### config.mk
export PLATFORM = asap7
export DESIGN_NAME = paralelo_a_serial_tx_flat
export DESIGN_NICKNAME = d
export VERILOG_FILES = /design/src/rtl/paralelo_a_serial_tx_if.sv /design/src/rtl/paralelo_a_serial_tx.sv /design/src/flat_wrapper.sv
export SDC_FILE = /design/constraint.sdc
export NUM_CORES = 1
export LEC_CHECK = 0
export BUFFER_PORTS_ARGS = -buffer_cell BUFx4_ASAP7_75t_R
export CAP_MARGIN = 20
export CORE_AREA = 1 1 5.7 5.9
export CORNER = WC
export DETAILED_ROUTE_END_ITERATION = 16
export DIE_AREA = 0 0 6.7 6.9
export SETUP_SLACK_MARGIN = 5.0
export SYNTH_ARGS = -nofsm -noshare
export SYNTH_HDL_FRONTEND = slang
export SYNTH_SLANG_ARGS = --single-unit
### constraint.sdc
# times in ps, capacitances in fF
create_clock -name CLK32 -period 800 [get_ports CLK32]
set_input_delay 120 -clock CLK32 [delete_from_list [all_inputs] [get_ports CLK32]]
set_output_delay 120 -clock CLK32 [all_outputs]
set_load 0.5 [all_outputs]
### src/rtl/paralelo_a_serial_tx_if.sv
// ---------------------------------------------------------------------------
// paralelo_a_serial_tx_if
// Word-input handshake bundle for the TX serializer.
//   in_data  : parallel word offered by the producer
//   in_valid : producer has a word on in_data
//   in_ready : serializer takes the word this cycle when in_valid=1
// Modports:
//   master : producer side (drives in_data/in_valid, observes in_ready)
//   slave  : serializer side (observes in_data/in_valid, drives in_ready)
// ---------------------------------------------------------------------------
interface paralelo_a_serial_tx_if #(
  parameter int unsigned WIDTH = 8
);
  logic [WIDTH-1:0] in_data;
  logic             in_valid;
  logic             in_ready;

  modport master (
    output in_data,
    output in_valid,
    input  in_ready
  );

  modport slave (
    input  in_data,
    input  in_valid,
    output in_ready
  );
endinterface

### src/rtl/paralelo_a_serial_tx.sv
// ---------------------------------------------------------------------------
// paralelo_a_serial_tx
// TX-side word serializer. Runs entirely on the bit clock and shifts WIDTH-bit
// words out MSB first, one bit per cycle. An internal bit counter marks word
// boundaries, so no derived word clock is needed. After reset SYNC_WORDS
// copies of IDLE_WORD are sent; afterwards one data word can be taken per
// word slot, with IDLE_WORD filling any slot that has no word offered.
// Ports:
//   CLK32      : bit clock, all logic on posedge
//   RESET      : synchronous, active-high reset
//   bus        : word handshake (slave side: in_data, in_valid, in_ready)
//   serial_out : serial bit, MSB first
//   word_start : high while serial_out carries bit WIDTH-1 of a word
//   active     : word being shifted out is data (1) or IDLE_WORD (0)
//   synced     : the post-reset idle/sync phase has finished
// ---------------------------------------------------------------------------
module paralelo_a_serial_tx #(
  parameter int unsigned      WIDTH      = 8,
  parameter logic [WIDTH-1:0] IDLE_WORD  = 8'hBC,
  parameter int unsigned      SYNC_WORDS = 4
) (
  input  logic                  CLK32,
  input  logic                  RESET,
  paralelo_a_serial_tx_if.slave bus,
  output logic                  serial_out,
  output logic                  word_start,
  output logic                  active,
  output logic                  synced
);

  localparam int CW = (WIDTH > 1) ? $clog2(WIDTH) : 1;
  localparam int SW = (SYNC_WORDS > 1) ? $clog2(SYNC_WORDS) : 1;

  localparam logic [CW-1:0] CNT_LAST  = CW'(WIDTH - 1);
  localparam logic [SW-1:0] SYNC_INIT = SW'(SYNC_WORDS - 1);

  typedef enum logic {
    ST_SYNC = 1'b0,
    ST_RUN  = 1'b1
  } state_t;

  // With a single sync word the first boundary is already a data slot.
  localparam state_t STATE_INIT = (SYNC_WORDS == 1) ? ST_RUN : ST_SYNC;

  state_t           state_q, state_d;
  logic [WIDTH-1:0] shreg_q, shreg_d;
  logic [CW-1:0]    cnt_q, cnt_d;
  logic [SW-1:0]    sync_left_q, sync_left_d;
  logic             active_q, active_d;
  logic             ready;
  logic             boundary;

  // Last bit of the current word: the next word is loaded on this edge.
  assign boundary = (cnt_q == CNT_LAST);

  always_ff @(posedge CLK32) begin
    if (RESET) begin
      state_q     <= STATE_INIT;
      shreg_q     <= IDLE_WORD;
      cnt_q       <= '0;
      sync_left_q <= SYNC_INIT;
      active_q    <= 1'b0;
    end else begin
      state_q     <= state_d;
      shreg_q     <= shreg_d;
      cnt_q       <= cnt_d;
      sync_left_q <= sync_left_d;
      active_q    <= active_d;
    end
  end

  always_comb begin
    state_d     = state_q;
    shreg_d     = shreg_q << 1;
    cnt_d       = boundary ? '0 : cnt_q + CW'(1);
    sync_left_d = sync_left_q;
    active_d    = active_q;
    ready       = 1'b0;

    if (boundary) begin
      case (state_q)
        ST_SYNC: begin
          shreg_d     = IDLE_WORD;
          active_d    = 1'b0;
          sync_left_d = sync_left_q - SW'(1);
          if (sync_left_q == SW'(1)) begin
            state_d = ST_RUN;
          end
        end
        ST_RUN: begin
          // Ready is independent of in_valid; a reset cycle never accepts.
          ready = ~RESET;
          if (bus.in_valid) begin
            shreg_d  = bus.in_data;
            active_d = 1'b1;
          end else begin
            shreg_d  = IDLE_WORD;
            active_d = 1'b0;
          end
        end
        default: begin
          state_d = STATE_INIT;
        end
      endcase
    end
  end

  assign bus.in_ready = ready;
  assign serial_out   = shreg_q[WIDTH-1];
  assign word_start   = (cnt_q == '0);
  assign active       = active_q;
  assign synced       = (sync_left_q == '0);

endmodule

### src/flat_wrapper.sv
// flat-port wrapper written by rule: the top's interface ports become plain ports
module paralelo_a_serial_tx_flat 
#(
  parameter int unsigned      WIDTH      = 8,
  parameter logic [WIDTH-1:0] IDLE_WORD  = 8'hBC,
  parameter int unsigned      SYNC_WORDS = 4
)
  (CLK32, RESET, serial_out, word_start, active, synced, bus_in_data, bus_in_valid, bus_in_ready);
  paralelo_a_serial_tx_if #(.WIDTH(WIDTH)) bus_i ();
  input  logic CLK32;
  input  logic RESET;
  output logic serial_out;
  output logic word_start;
  output logic active;
  output logic synced;
  input wire logic [$bits(bus_i.in_data)-1:0] bus_in_data;
  input wire logic [$bits(bus_i.in_valid)-1:0] bus_in_valid;
  output wire logic [$bits(bus_i.in_ready)-1:0] bus_in_ready;
  assign bus_i.in_data = bus_in_data;
  assign bus_i.in_valid = bus_in_valid;
  assign bus_in_ready = bus_i.in_ready;
  paralelo_a_serial_tx #(.WIDTH(WIDTH), .IDLE_WORD(IDLE_WORD), .SYNC_WORDS(SYNC_WORDS)) u_core (.CLK32(CLK32), .RESET(RESET), .bus(bus_i), .serial_out(serial_out), .word_start(word_start), .active(active), .synced(synced));
endmodule
==> metrics.txt, run 1 <==
Pleak 134 nW; CP max FO 6; chip width 6.70 um; Max Clk Rate 2090 MHz; post-CTS sizing 0; Overall Power 0.0348 mW; Placed Cells 108; top cells by area, synth DFFHQNx1 51%, AOI22x1 8.4%, INVx1 6.6%, AND2x2 5.1%, OR3x1 4.0%; CTS Hold Bufs 0; setup TNS 0 ps; Placer Congestion 0.469; flop-to-flop setup slack 450 ps; fin crit share 59.8%; chip height 6.90 um; reg2reg end u_core.shreg_q[1]$_SDFF_PP0_; reg2reg path depth 3; RSZ-0062 raised after global routing no; Cell Pwr Density 3080 nW/um^2; distinct cell type count after synthesis 17; DRT Pass-1 Iters 2; fin. max-slew vios 0; Setup Buffers After CTS 0; Top delay family on crit path simple AND/OR/NAND/NOR gates; commonest cells in the synthesized netlist 15 x DFFHQNx1, 13 x INVx1, 5 x AND2x2, 5 x AOI22x1, 4 x OR3x1; global-route wire length before repair 211 um; dpl hpwl 95.7 um; worst rel slew slack 56.7%; GRT Util Overall 3.62%; P_sw 0.00730 mW; cell mode on critical path OR3x1; Post-DP Area 10.9 um^2; Critical Path Max Stage Delay 121 ps; Area growth, synth to finish 30.3%; Post-Route WL 124 um; CP max-delay cell DFFHQNx1; WHS Endpoint u_core.shreg_q[2]$_SDFF_PP1_; FFs w/ async S/R, synth 0%; FF+latch count, synth 15; Max H-tree Level 1; CTS tree done; critical-path cell list OR3x1 > OR3x1 > INVx1 > BUFx4; Starting Density 40.6%; Core Util, Final 52.9%; clock-pin transition on the worst setup and hold timing paths 44 ps; total grt overflow 0; Antenna Violating Nets Remaining 0; switching portion of total power 21.0%; commonest register cell after synthesis DFFHQNx1; Antenna diodes 0; max-cap viol count 0; Yosys top cell by area DFFHQNx1; crit start category register; core area 21.3 um^2; Worst R2R Start u_core.cnt_q[1]$_SDFF_PP0_; DR iter-0 viols 16; # rows 17; HP Class reg -> reg; # fillers 114; Slew @ Worst Pin 138 ps; post-synthesis sequential area ratio 50.5%; Layout Nets 90; fraction of layout instances using a drive strength above 1 38.5%; critical path endpoint category output port; worst skew pair latency 64 ps; minimum clock period 478 ps; cts bufs inserted 3; post-layout instance area 11.3 um^2; Via density 4.68; Syn Std Cell Area 8.66 um^2; clk sinks 15; internal power 0.0274 mW; post-synthesis area per instance 0.140 um^2; min-delay src u_core.shreg_q[1]$_SDFF_PP0_; share of Yosys cell area claimed by the top area cell type 50.5%; number of remaining DRC errors 0; die area 46.2 um^2; GR Util M2 7.92%; buffers plus inverters on the worst setup path 2; Cells on Worst Hold Path 1; port bufs 15; CP Depth 4; clock root buffer master BUFx2; Post-Synthesis Cells 62; post-route insts no fill 112; Synth warnings 1; Clk pwr share 36.3%; critical path class reg -> out; maximum vdd drop 1140 uV; I/O pin cnt 16; Worst Path Arrival 358 ps; Via Count 524; Max Root-Sink Buffers 2; M4 usage 2.27%; Clock Skew 5.53 ps; top-count cell post-synth DFFHQNx1; final hold vios 0; vias in the first global route 562; Avg WL per Cell 1.11 um; final setup violating endpoints 0; Post-Syn Nets 73; status completed; Reg power frac 53.8%; M3 Usage GRT 5.49%; Comb pwr share 9.8%; required time of the critical path 680 ps; largest net degree at the start of global routing 10; GRT Max-Usage Layer M2
## final cells by class
cell class	instances	area, um^2	area share (%)
sequential	15	4.37	38.8
multi-input combinational	30	3.34	29.6
timing repair buffer	15	1.53	13.6
tap	34	0.991	8.79
inverter	14	0.627	5.56
clock buffer	4	0.423	3.75
## worst max path at each step
stage,from,to
after detailed placement,u_core.cnt_q[0]$_SDFF_PP0_,bus_in_ready
after CTS,u_core.cnt_q[0]$_SDFF_PP0_,bus_in_ready
after floorplan,u_core.cnt_q[0]$_SDFF_PP0_,bus_in_ready
after global routing,u_core.cnt_q[0]$_SDFF_PP0_,bus_in_ready
after global placement,u_core.cnt_q[0]$_SDFF_PP0_,bus_in_ready
final,u_core.cnt_q[0]$_SDFF_PP0_,bus_in_ready
## metrics by stage
stage | hold WS [ps] | worst slack (ps)
finish | 67.9 | 322
global route | 71.3 | 306
CTS | 70.2 | 320
detailed placement | 73.3 | 399
global placement | 72.3 | 401
floorplan | 71.9 | 442
## registers in the layout (all words and copies together) (netlist names)
| register | count |
|---|---|
| u_core.sync_left_q | 2 |
| u_core.state_q | 1 |
| u_core.cnt_q | 3 |
| u_core.active | 1 |
| u_core.shreg_q | 8 |
## layer usage
| layer | share of wire [%] | up-vias | routed length [um] |
|---|---|---|---|
| M7 | 0 | - | 0 |
| M6 | 0 | 0 | 0 |
| M5 | 8.9 | 0 | 11 |
| M4 | 8.9 | 14 | 11 |
| M3 | 40 | 25 | 49 |
| M2 | 41 | 251 | 51 |
| M1 | - | 234 | - |
## cell families after synthesis
logic type / Yosys count / share of synthesized area, %
AOI/OAI and AO/OA: 13 / 17.7
DFF: 15 / 50.5
buffers and inverters: 17 / 10.9
xor gates and xnor gates: 1 / 1.85
and+or+nand+nor: 16 / 19.0
## cells in the final DEF, fill, tap and decap left out, drive strengths merged
cell,n
AND2,5
INV,14
DFFHQN,15
AND3,3
OR5,1
OA21,3
OR3,4
AO32,2
AND4,1
AO21,3
BUF,19
NAND2,1
AOI22,5
XOR2,1
NOR3,1
## power groups by stage
stage / logic, mW / clock network (mW) / registers [mW]
global placement: 0.00348 / 0 / 0.0194
finish: 0.00343 / 0.0126 / 0.0187
detailed placement: 0.00346 / 0 / 0.0194
global route: 0.00360 / 0.0134 / 0.0188
floorplan: 0.00193 / 0 / 0.0194
CTS: 0.00346 / 0.0129 / 0.0187
Power figures use the tool's default switching activity.
==> run 2: changes to the inputs <==
==> constraint.sdc (replaced) <==
# times in ps, capacitances in fF
create_clock -name CLK32 -period 500 [get_ports CLK32]
set_input_delay 75 -clock CLK32 [delete_from_list [all_inputs] [get_ports CLK32]]
set_output_delay 75 -clock CLK32 [all_outputs]
set_load 0.5 [all_outputs]
==> metrics.txt, run 2 (synthesis results as in run 1) <==
DR iter-0 viols 14 (was 16); Via Count 537 (was 524); RSZ-0062 raised after global routing no (unchanged); clk sinks 15 (unchanged); clock-pin transition on the worst setup and hold timing paths 39 ps (was 44 ps); Via density 4.79 (was 4.68); Reg power frac 60.0% (was 53.8%); Max Clk Rate 2320 MHz; status completed (unchanged); dpl hpwl 95.2 um (was 95.7 um); CP max-delay cell DFFHQNx1 (unchanged); Max Root-Sink Buffers 2 (unchanged); clock root buffer master BUFx2 (unchanged); reg2reg end u_core.shreg_q[1]$_SDFF_PP0_ (unchanged); Post-Route WL 122 um (was 124 um); Area growth, synth to finish 28.8% (was 30.3%); WHS Endpoint u_core.shreg_q[3]$_SDFF_PP1_ (was u_core.shreg_q[2]$_SDFF_PP1_); GRT Util Overall 3.40% (was 3.62%); P_sw 0.0111 mW (was 0.00730 mW); maximum vdd drop 1540 uV (was 1140 uV); chip width 6.70 um (unchanged); post-CTS sizing 0 (unchanged); Reg with most FFs u_core.shreg_q (unchanged); critical path endpoint category output port (unchanged); M3 Usage GRT 5.29% (was 5.49%); setup TNS 0 ps (unchanged); final setup violating endpoints 0 (unchanged); cell mode on critical path OR3x1 (unchanged); # rows 17 (unchanged); Cell Pwr Density 4480 nW/um^2 (was 3080 nW/um^2); flop-to-flop setup slack 149 ps (was 450 ps); die area 46.2 um^2 (unchanged); most frequent cells in the layout 15 x BUFx4, 15 x DFFHQNx1, 13 x INVx1 (unchanged); Antenna diodes 0 (unchanged); global-route wire length before repair 201 um (was 211 um); Avg WL per Cell 1.09 um (was 1.11 um); # fillers 120 (was 114); required time of the critical path 425 ps (was 680 ps); Placer Congestion 0.469 (unchanged); internal power 0.0388 mW (was 0.0274 mW); cts bufs inserted 3 (unchanged); Pleak 131 nW (was 134 nW); Max H-tree Level 1 (unchanged); Worst Path Arrival 355 ps (was 358 ps); critical path class reg -> out (unchanged); critical-path cell list OR3x1 > OR3x1 > INVx1 > BUFx4 (unchanged); core area 21.3 um^2 (unchanged); CP max FO 6 (unchanged); DRT Pass-1 Iters 2 (unchanged); Top delay family on crit path simple AND/OR/NAND/NOR gates (unchanged); Clk pwr share 29.1% (was 36.3%); buffers plus inverters on the worst setup path 2 (unchanged); CP Depth 4 (unchanged); reg2reg path depth 3 (unchanged); Comb pwr share 10.9% (was 9.8%); Cells on Worst Hold Path 3 (was 1); switching portion of total power 22.2% (was 21.0%); worst skew pair latency 62 ps (was 64 ps); fin. max-slew vios 0 (unchanged); I/O pin cnt 16 (unchanged); post-route insts no fill 112 (unchanged); Starting Density 40.6% (unchanged); crit start category register (unchanged); HP Class in -> reg (was reg -> reg); Setup Buffers After CTS 0 (unchanged); CTS Hold Bufs 0 (unchanged); largest net degree at the start of global routing 10 (unchanged); GRT Max-Usage Layer M2 (unchanged); Critical Path Max Stage Delay 121 ps (about the same); worst rel slew slack 57.4% (was 56.7%); min-delay src bus_in_data[3] (was u_core.shreg_q[1]$_SDFF_PP0_); Slew @ Worst Pin 136 ps (was 138 ps); port bufs 15 (unchanged); Clock Skew 4.36 ps (was 5.53 ps); M4 usage 2.55% (was 2.27%); GR Util M2 7.46% (was 7.92%); CTS tree done (unchanged); total grt overflow 0 (unchanged); Layout Nets 90 (unchanged); minimum clock period 430 ps; Top Registers u_core.shreg_q x8, u_core.cnt_q x3, u_core.sync_left_q x2 (unchanged); Placed Cells 108 (unchanged); fin crit share 86.1%; vias in the first global route 520 (was 562); Worst R2R Start u_core.cnt_q[0]$_SDFF_PP0_ (was u_core.cnt_q[1]$_SDFF_PP0_); max reg flops 8 (unchanged); max-cap viol count 0 (unchanged); number of remaining DRC errors 0 (unchanged); Antenna Violating Nets Remaining 0 (unchanged); chip height 6.90 um (unchanged); final hold vios 0 (unchanged); Fin Hold WS 48.9 ps (was 67.9 ps); fraction of layout instances using a drive strength above 1 38.5% (unchanged)
-- run 2: changes by cell type in the layout (fill, tap and decap cells not counted) --
cell,change
BUFx10,-1
BUFx2,+1
-- run 2: worst min-delay path, stage by stage --
cell	delay [ps]
BUFx4	34
INVx1	14
AOI22x1	13
-- run 2: layer usage --
layer | routed length [um] | vias to the layer above
M7 | 0 | -
M6 | 0 | 0
M5 | 7 | 0
M4 | 12 | 11
M3 | 53 | 24
M2 | 48 | 268
M1 | - | 234
-- run 2: how the worst max path moves through the flow --
stage / slack, ps / end / start
after floorplan: 183 / u_core.shreg_q[1]$_SDFF_PP0_ / u_core.cnt_q[0]$_SDFF_PP0_
after global placement: 146 / bus_in_ready / u_core.cnt_q[0]$_SDFF_PP0_
after detailed placement: 144 / bus_in_ready / u_core.cnt_q[0]$_SDFF_PP0_
after CTS: 66 / bus_in_ready / u_core.cnt_q[0]$_SDFF_PP0_
after global routing: 59 / bus_in_ready / u_core.cnt_q[0]$_SDFF_PP0_
final: 70 / bus_in_ready / u_core.cnt_q[0]$_SDFF_PP0_
-- run 2: cell type report --
| type | instances | area [um^2] | share of cell area [%] |
|---|---|---|---|
| flip-flops and latches | 15 | 4.37 | 39.2 |
| multi-input cells | 30 | 3.34 | 29.9 |
| clock buffers | 4 | 0.292 | 2.61 |
| well taps | 34 | 0.991 | 8.89 |
| inverters | 14 | 0.627 | 5.62 |
| repair buffers | 15 | 1.53 | 13.7 |
-- run 2: metrics by stage --
| stage | power (mW) | util (%) | area (um^2) | setup WS (ps) |
|---|---|---|---|---|
| 3_3_place_gp | 0.0365 | 51.0 | 10.9 | 146 |
| 2_1_floorplan | 0.0340 | - | 8.66 | 183 |
| 4_1_cts | 0.0505 | 52.3 | 11.2 | 66.1 |
| 5_1_grt | 0.0514 | 52.3 | 11.2 | 58.6 |
| 6_report | 0.0500 | 52.3 | 11.2 | 69.7 |
| 3_5_place_dp | 0.0366 | 51.0 | 10.9 | 144 |
-- run 2: power by group through the flow --
stage / logic [mW] / registers (mW) / clock network (mW)
after floorplan: 0.00304 / 0.0310 / 0
after global placement: 0.00551 / 0.0310 / 0
after detailed placement: 0.00551 / 0.0311 / 0
after CTS: 0.00551 / 0.0300 / 0.0150
after global routing: 0.00568 / 0.0300 / 0.0157
final: 0.00546 / 0.0300 / 0.0145
==> run 3: changes to the inputs <==
--- a/config.mk
+++ b/config.mk
@@ -5,12 +5,13 @@
 export SDC_FILE = /design/constraint.sdc
 export NUM_CORES = 1
 export LEC_CHECK = 0
+export ABC_AREA = 1
 export BUFFER_PORTS_ARGS = -buffer_cell BUFx4_ASAP7_75t_R
 export CAP_MARGIN = 20
-export CORE_AREA = 1 1 5.7 5.9
+export CORE_AREA = 1 1 6.2 6.4
 export CORNER = WC
 export DETAILED_ROUTE_END_ITERATION = 16
-export DIE_AREA = 0 0 6.7 6.9
+export DIE_AREA = 0 0 7.2 7.4
 export SETUP_SLACK_MARGIN = 5.0
 export SYNTH_ARGS = -nofsm -noshare
 export SYNTH_HDL_FRONTEND = slang
==> metrics.txt, run 3 <==
Clk pwr share 29.3% (was 29.1%); DR iter-0 viols 5 (was 14); DRT Pass-1 Iters 2 (unchanged); Synth warnings 1 (unchanged); post-synthesis area per instance 0.148 um^2 (was 0.140 um^2); distinct cell type count after synthesis 21 (was 17); reg2reg path depth 4 (was 3); Pleak 157 nW (was 131 nW); post-layout instance area 13.4 um^2 (was 11.2 um^2); chip height 7.40 um (was 6.90 um); worst skew pair latency 62 ps (about the same); clock-pin transition on the worst setup and hold timing paths 41 ps (was 39 ps); GRT Util Overall 4.43% (was 3.40%); Cell Pwr Density 3780 nW/um^2 (was 4480 nW/um^2); Syn Std Cell Area 10.7 um^2 (was 8.66 um^2); cts bufs inserted 3 (unchanged); Area growth, synth to finish 26.1% (was 28.8%); max reg flops 8 (unchanged); top-count cell post-synth DFFHQNx1 (unchanged); port bufs 15 (unchanged); FF+latch count, synth 15 (unchanged); CTS tree done (unchanged); M3 Usage GRT 7.81% (was 5.29%); core area 26.3 um^2 (was 21.3 um^2); required time of the critical path 425 ps (about the same); global-route wire length before repair 286 um (was 201 um); fraction of layout instances using a drive strength above 1 34.1% (was 38.5%); number of remaining DRC errors 0 (unchanged); Placer Congestion 0.459 (was 0.469); most frequent cells in the layout 15 x BUFx4, 15 x DFFHQNx1, 11 x NAND3x1 (was 15 x BUFx4, 15 x DFFHQNx1, 13 x INVx1); Critical Path Start u_core.cnt_q[2]$_SDFF_PP0_ (was u_core.cnt_q[0]$_SDFF_PP0_); final setup violating endpoints 0 (unchanged); wire length on M4 15 um (was 12 um); Post-Syn Nets 83 (was 73); HP Class in -> reg (unchanged); # fillers 140 (was 120); Via density 5.16 (was 4.79); Max Clk Rate 2740 MHz (was 2320 MHz); M2 WL 71 um (was 48 um); Max H-tree Level 1 (unchanged); die area 53.3 um^2 (was 46.2 um^2); post-CTS sizing 0 (unchanged); # rows 19 (was 17); chip width 7.20 um (was 6.70 um); commonest register cell after synthesis DFFHQNx1 (unchanged); switching portion of total power 24.0% (was 22.2%); final hold vios 0 (unchanged); commonest cells in the synthesized netlist 15 x DFFHQNx1, 11 x NAND3x1, 7 x AO21x1, 7 x OAI21x1 (was 15 x DFFHQNx1, 13 x INVx1, 5 x AND2x2, 5 x AOI22x1, 4 x OR3x1); GRT Max-Usage Layer M2 (unchanged); Via Count 666 (was 537); Starting Density 40.5% (was 40.6%); Worst R2R Start u_core.cnt_q[0]$_SDFF_PP0_ (unchanged); Reg with most FFs u_core.shreg_q (unchanged); M4 usage 2.23% (was 2.55%); worst setup path end word_start (was bus_in_ready); Comb pwr share 12.5% (was 10.9%); Clock Skew 4.42 ps (was 4.36 ps); Top Registers u_core.shreg_q x8, u_core.cnt_q x3, u_core.sync_left_q x2 (unchanged); RSZ-0062 raised after global routing no (unchanged); Cells on Worst Hold Path 2 (was 3); dpl hpwl 130 um (was 95.2 um); Post-Synthesis Cells 72 (was 62); Avg WL per Cell 1.29 um (was 1.09 um); flop-to-flop setup slack 186 ps (was 149 ps); total grt overflow 0 (unchanged); Reg power frac 58.3% (was 60.0%); FFs w/ async S/R, synth 0% (unchanged); Yosys top cell by area DFFHQNx1 (unchanged); Core Util, Final 51.1% (was 52.3%); critical path endpoint category output port (unchanged); Slew @ Worst Pin 125 ps (was 136 ps); clock root buffer master BUFx2 (unchanged); status completed (unchanged); I/O pin cnt 16 (unchanged); clk sinks 15 (unchanged); vias in the first global route 686 (was 520); post-route insts no fill 129 (was 112); DR WL M3 72 um (was 53 um); CP max FO 9 (was 6); Antenna diodes 0 (unchanged); post-synthesis sequential area ratio 41.0% (was 50.5%); share of Yosys cell area claimed by the top area cell type 41.0% (was 50.5%); CTS Hold Bufs 0 (unchanged); Layout Nets 103 (was 90); Setup Buffers After CTS 0 (unchanged); largest net degree at the start of global routing 12 (was 10); max-cap viol count 0 (unchanged); internal power 0.0385 mW (was 0.0388 mW); Placed Cells 125 (was 108); Worst Path Arrival 291 ps (was 355 ps); GR Util M2 9.87% (was 7.46%); P_sw 0.0122 mW (was 0.0111 mW); Max Root-Sink Buffers 2 (unchanged); reg2reg end u_core.shreg_q[4]$_SDFF_PP1_ (was u_core.shreg_q[1]$_SDFF_PP0_); top cells by area, synth DFFHQNx1 41%, NAND3x1 17%, OAI21x1 7.7%, AO21x1 5.7%, AND3x1 4.9% (was DFFHQNx1 51%, AOI22x1 8.4%, INVx1 6.6%, AND2x2 5.1%, OR3x1 4.0%); Post-Route WL 167 um (was 122 um); maximum vdd drop 1900 uV (was 1540 uV); fin. max-slew vios 0 (unchanged); setup TNS 0 ps (unchanged); critical path class reg -> out (unchanged); worst rel slew slack 60.9% (was 57.4%); minimum clock period 366 ps (was 430 ps); Post-DP Area 13.2 um^2 (was 10.9 um^2); fin crit share 73.1% (was 86.1%); Antenna Violating Nets Remaining 0 (unchanged); crit start category register (unchanged)
## run 3: changes by cell type after synthesis, moves of 4 or more
| cell | before | now |
|---|---|---|
| NAND3x1 | 0 | 11 |
| INVx1 | 13 | 6 |
| OAI21x1 | 0 | 7 |
| AOI22x1 | 5 | 0 |
| AND2x2 | 5 | 1 |
| AO21x1 | 3 | 7 |
| OR3x1 | 4 | 0 |
## run 3: cells by family after synthesis
family	synth area share, %
flip-flops	41.0
AND/OR/NAND/NOR	32.0
XOR/XNOR	1.50
AO/OA/AOI/OAI	17.9
buffers and inverters	7.52
## run 3: how the worst min path moves through the flow
stage / endpoint / startpoint
after floorplan: u_core.shreg_q[1]$_SDFF_PP0_ / RESET
after global placement: u_core.shreg_q[4]$_SDFF_PP1_ / u_core.shreg_q[3]$_SDFF_PP1_
after detailed placement: u_core.shreg_q[2]$_SDFF_PP1_ / u_core.shreg_q[1]$_SDFF_PP0_
after CTS: u_core.shreg_q[6]$_SDFF_PP0_ / RESET
after global routing: u_core.shreg_q[6]$_SDFF_PP0_ / RESET
final: u_core.shreg_q[6]$_SDFF_PP0_ / RESET
## run 3: power groups by stage
stage | sequential, mW | clock, mW | combinational (mW)
floorplan | 0.0307 | 0 | 0.00369
global placement | 0.0307 | 0 | 0.00637
detailed placement | 0.0307 | 0 | 0.00637
CTS | 0.0296 | 0.0153 | 0.00641
global route | 0.0297 | 0.0163 | 0.00665
finish | 0.0296 | 0.0149 | 0.00634
## run 3: metrics by stage
stage	power, mW	hold slack, ps	setup slack (ps)
finish	0.0508	29.7	134
global route	0.0526	24.8	121
CTS	0.0513	27.7	132
detailed placement	0.0371	92.7	158
global placement	0.0371	91.3	162
floorplan	0.0344	66.3	193
## run 3: per-layer routing
metal	up-vias	share of wire (%)
M1	279	-
M4	12	9.0
M3	34	43
M5	0	4.8
M6	0	0
M2	341	43
M7	-	0
## run 3: layout make-up
cell class,count,area [um^2],share of cell area [%]
repair buffers,17,1.68,12.5
multi-input cells,46,5.48,40.8
clock buffers,4,0.292,2.17
inverters,9,0.510,3.80
flip-flops and latches,15,4.37,32.5
well taps,38,1.11,8.24
## run 3: critical path, cell delays in order (launching register included)
cell and delay, ps:
DFFHQNx1 107, INVx2 49, NOR2x1 29, BUFx4 43
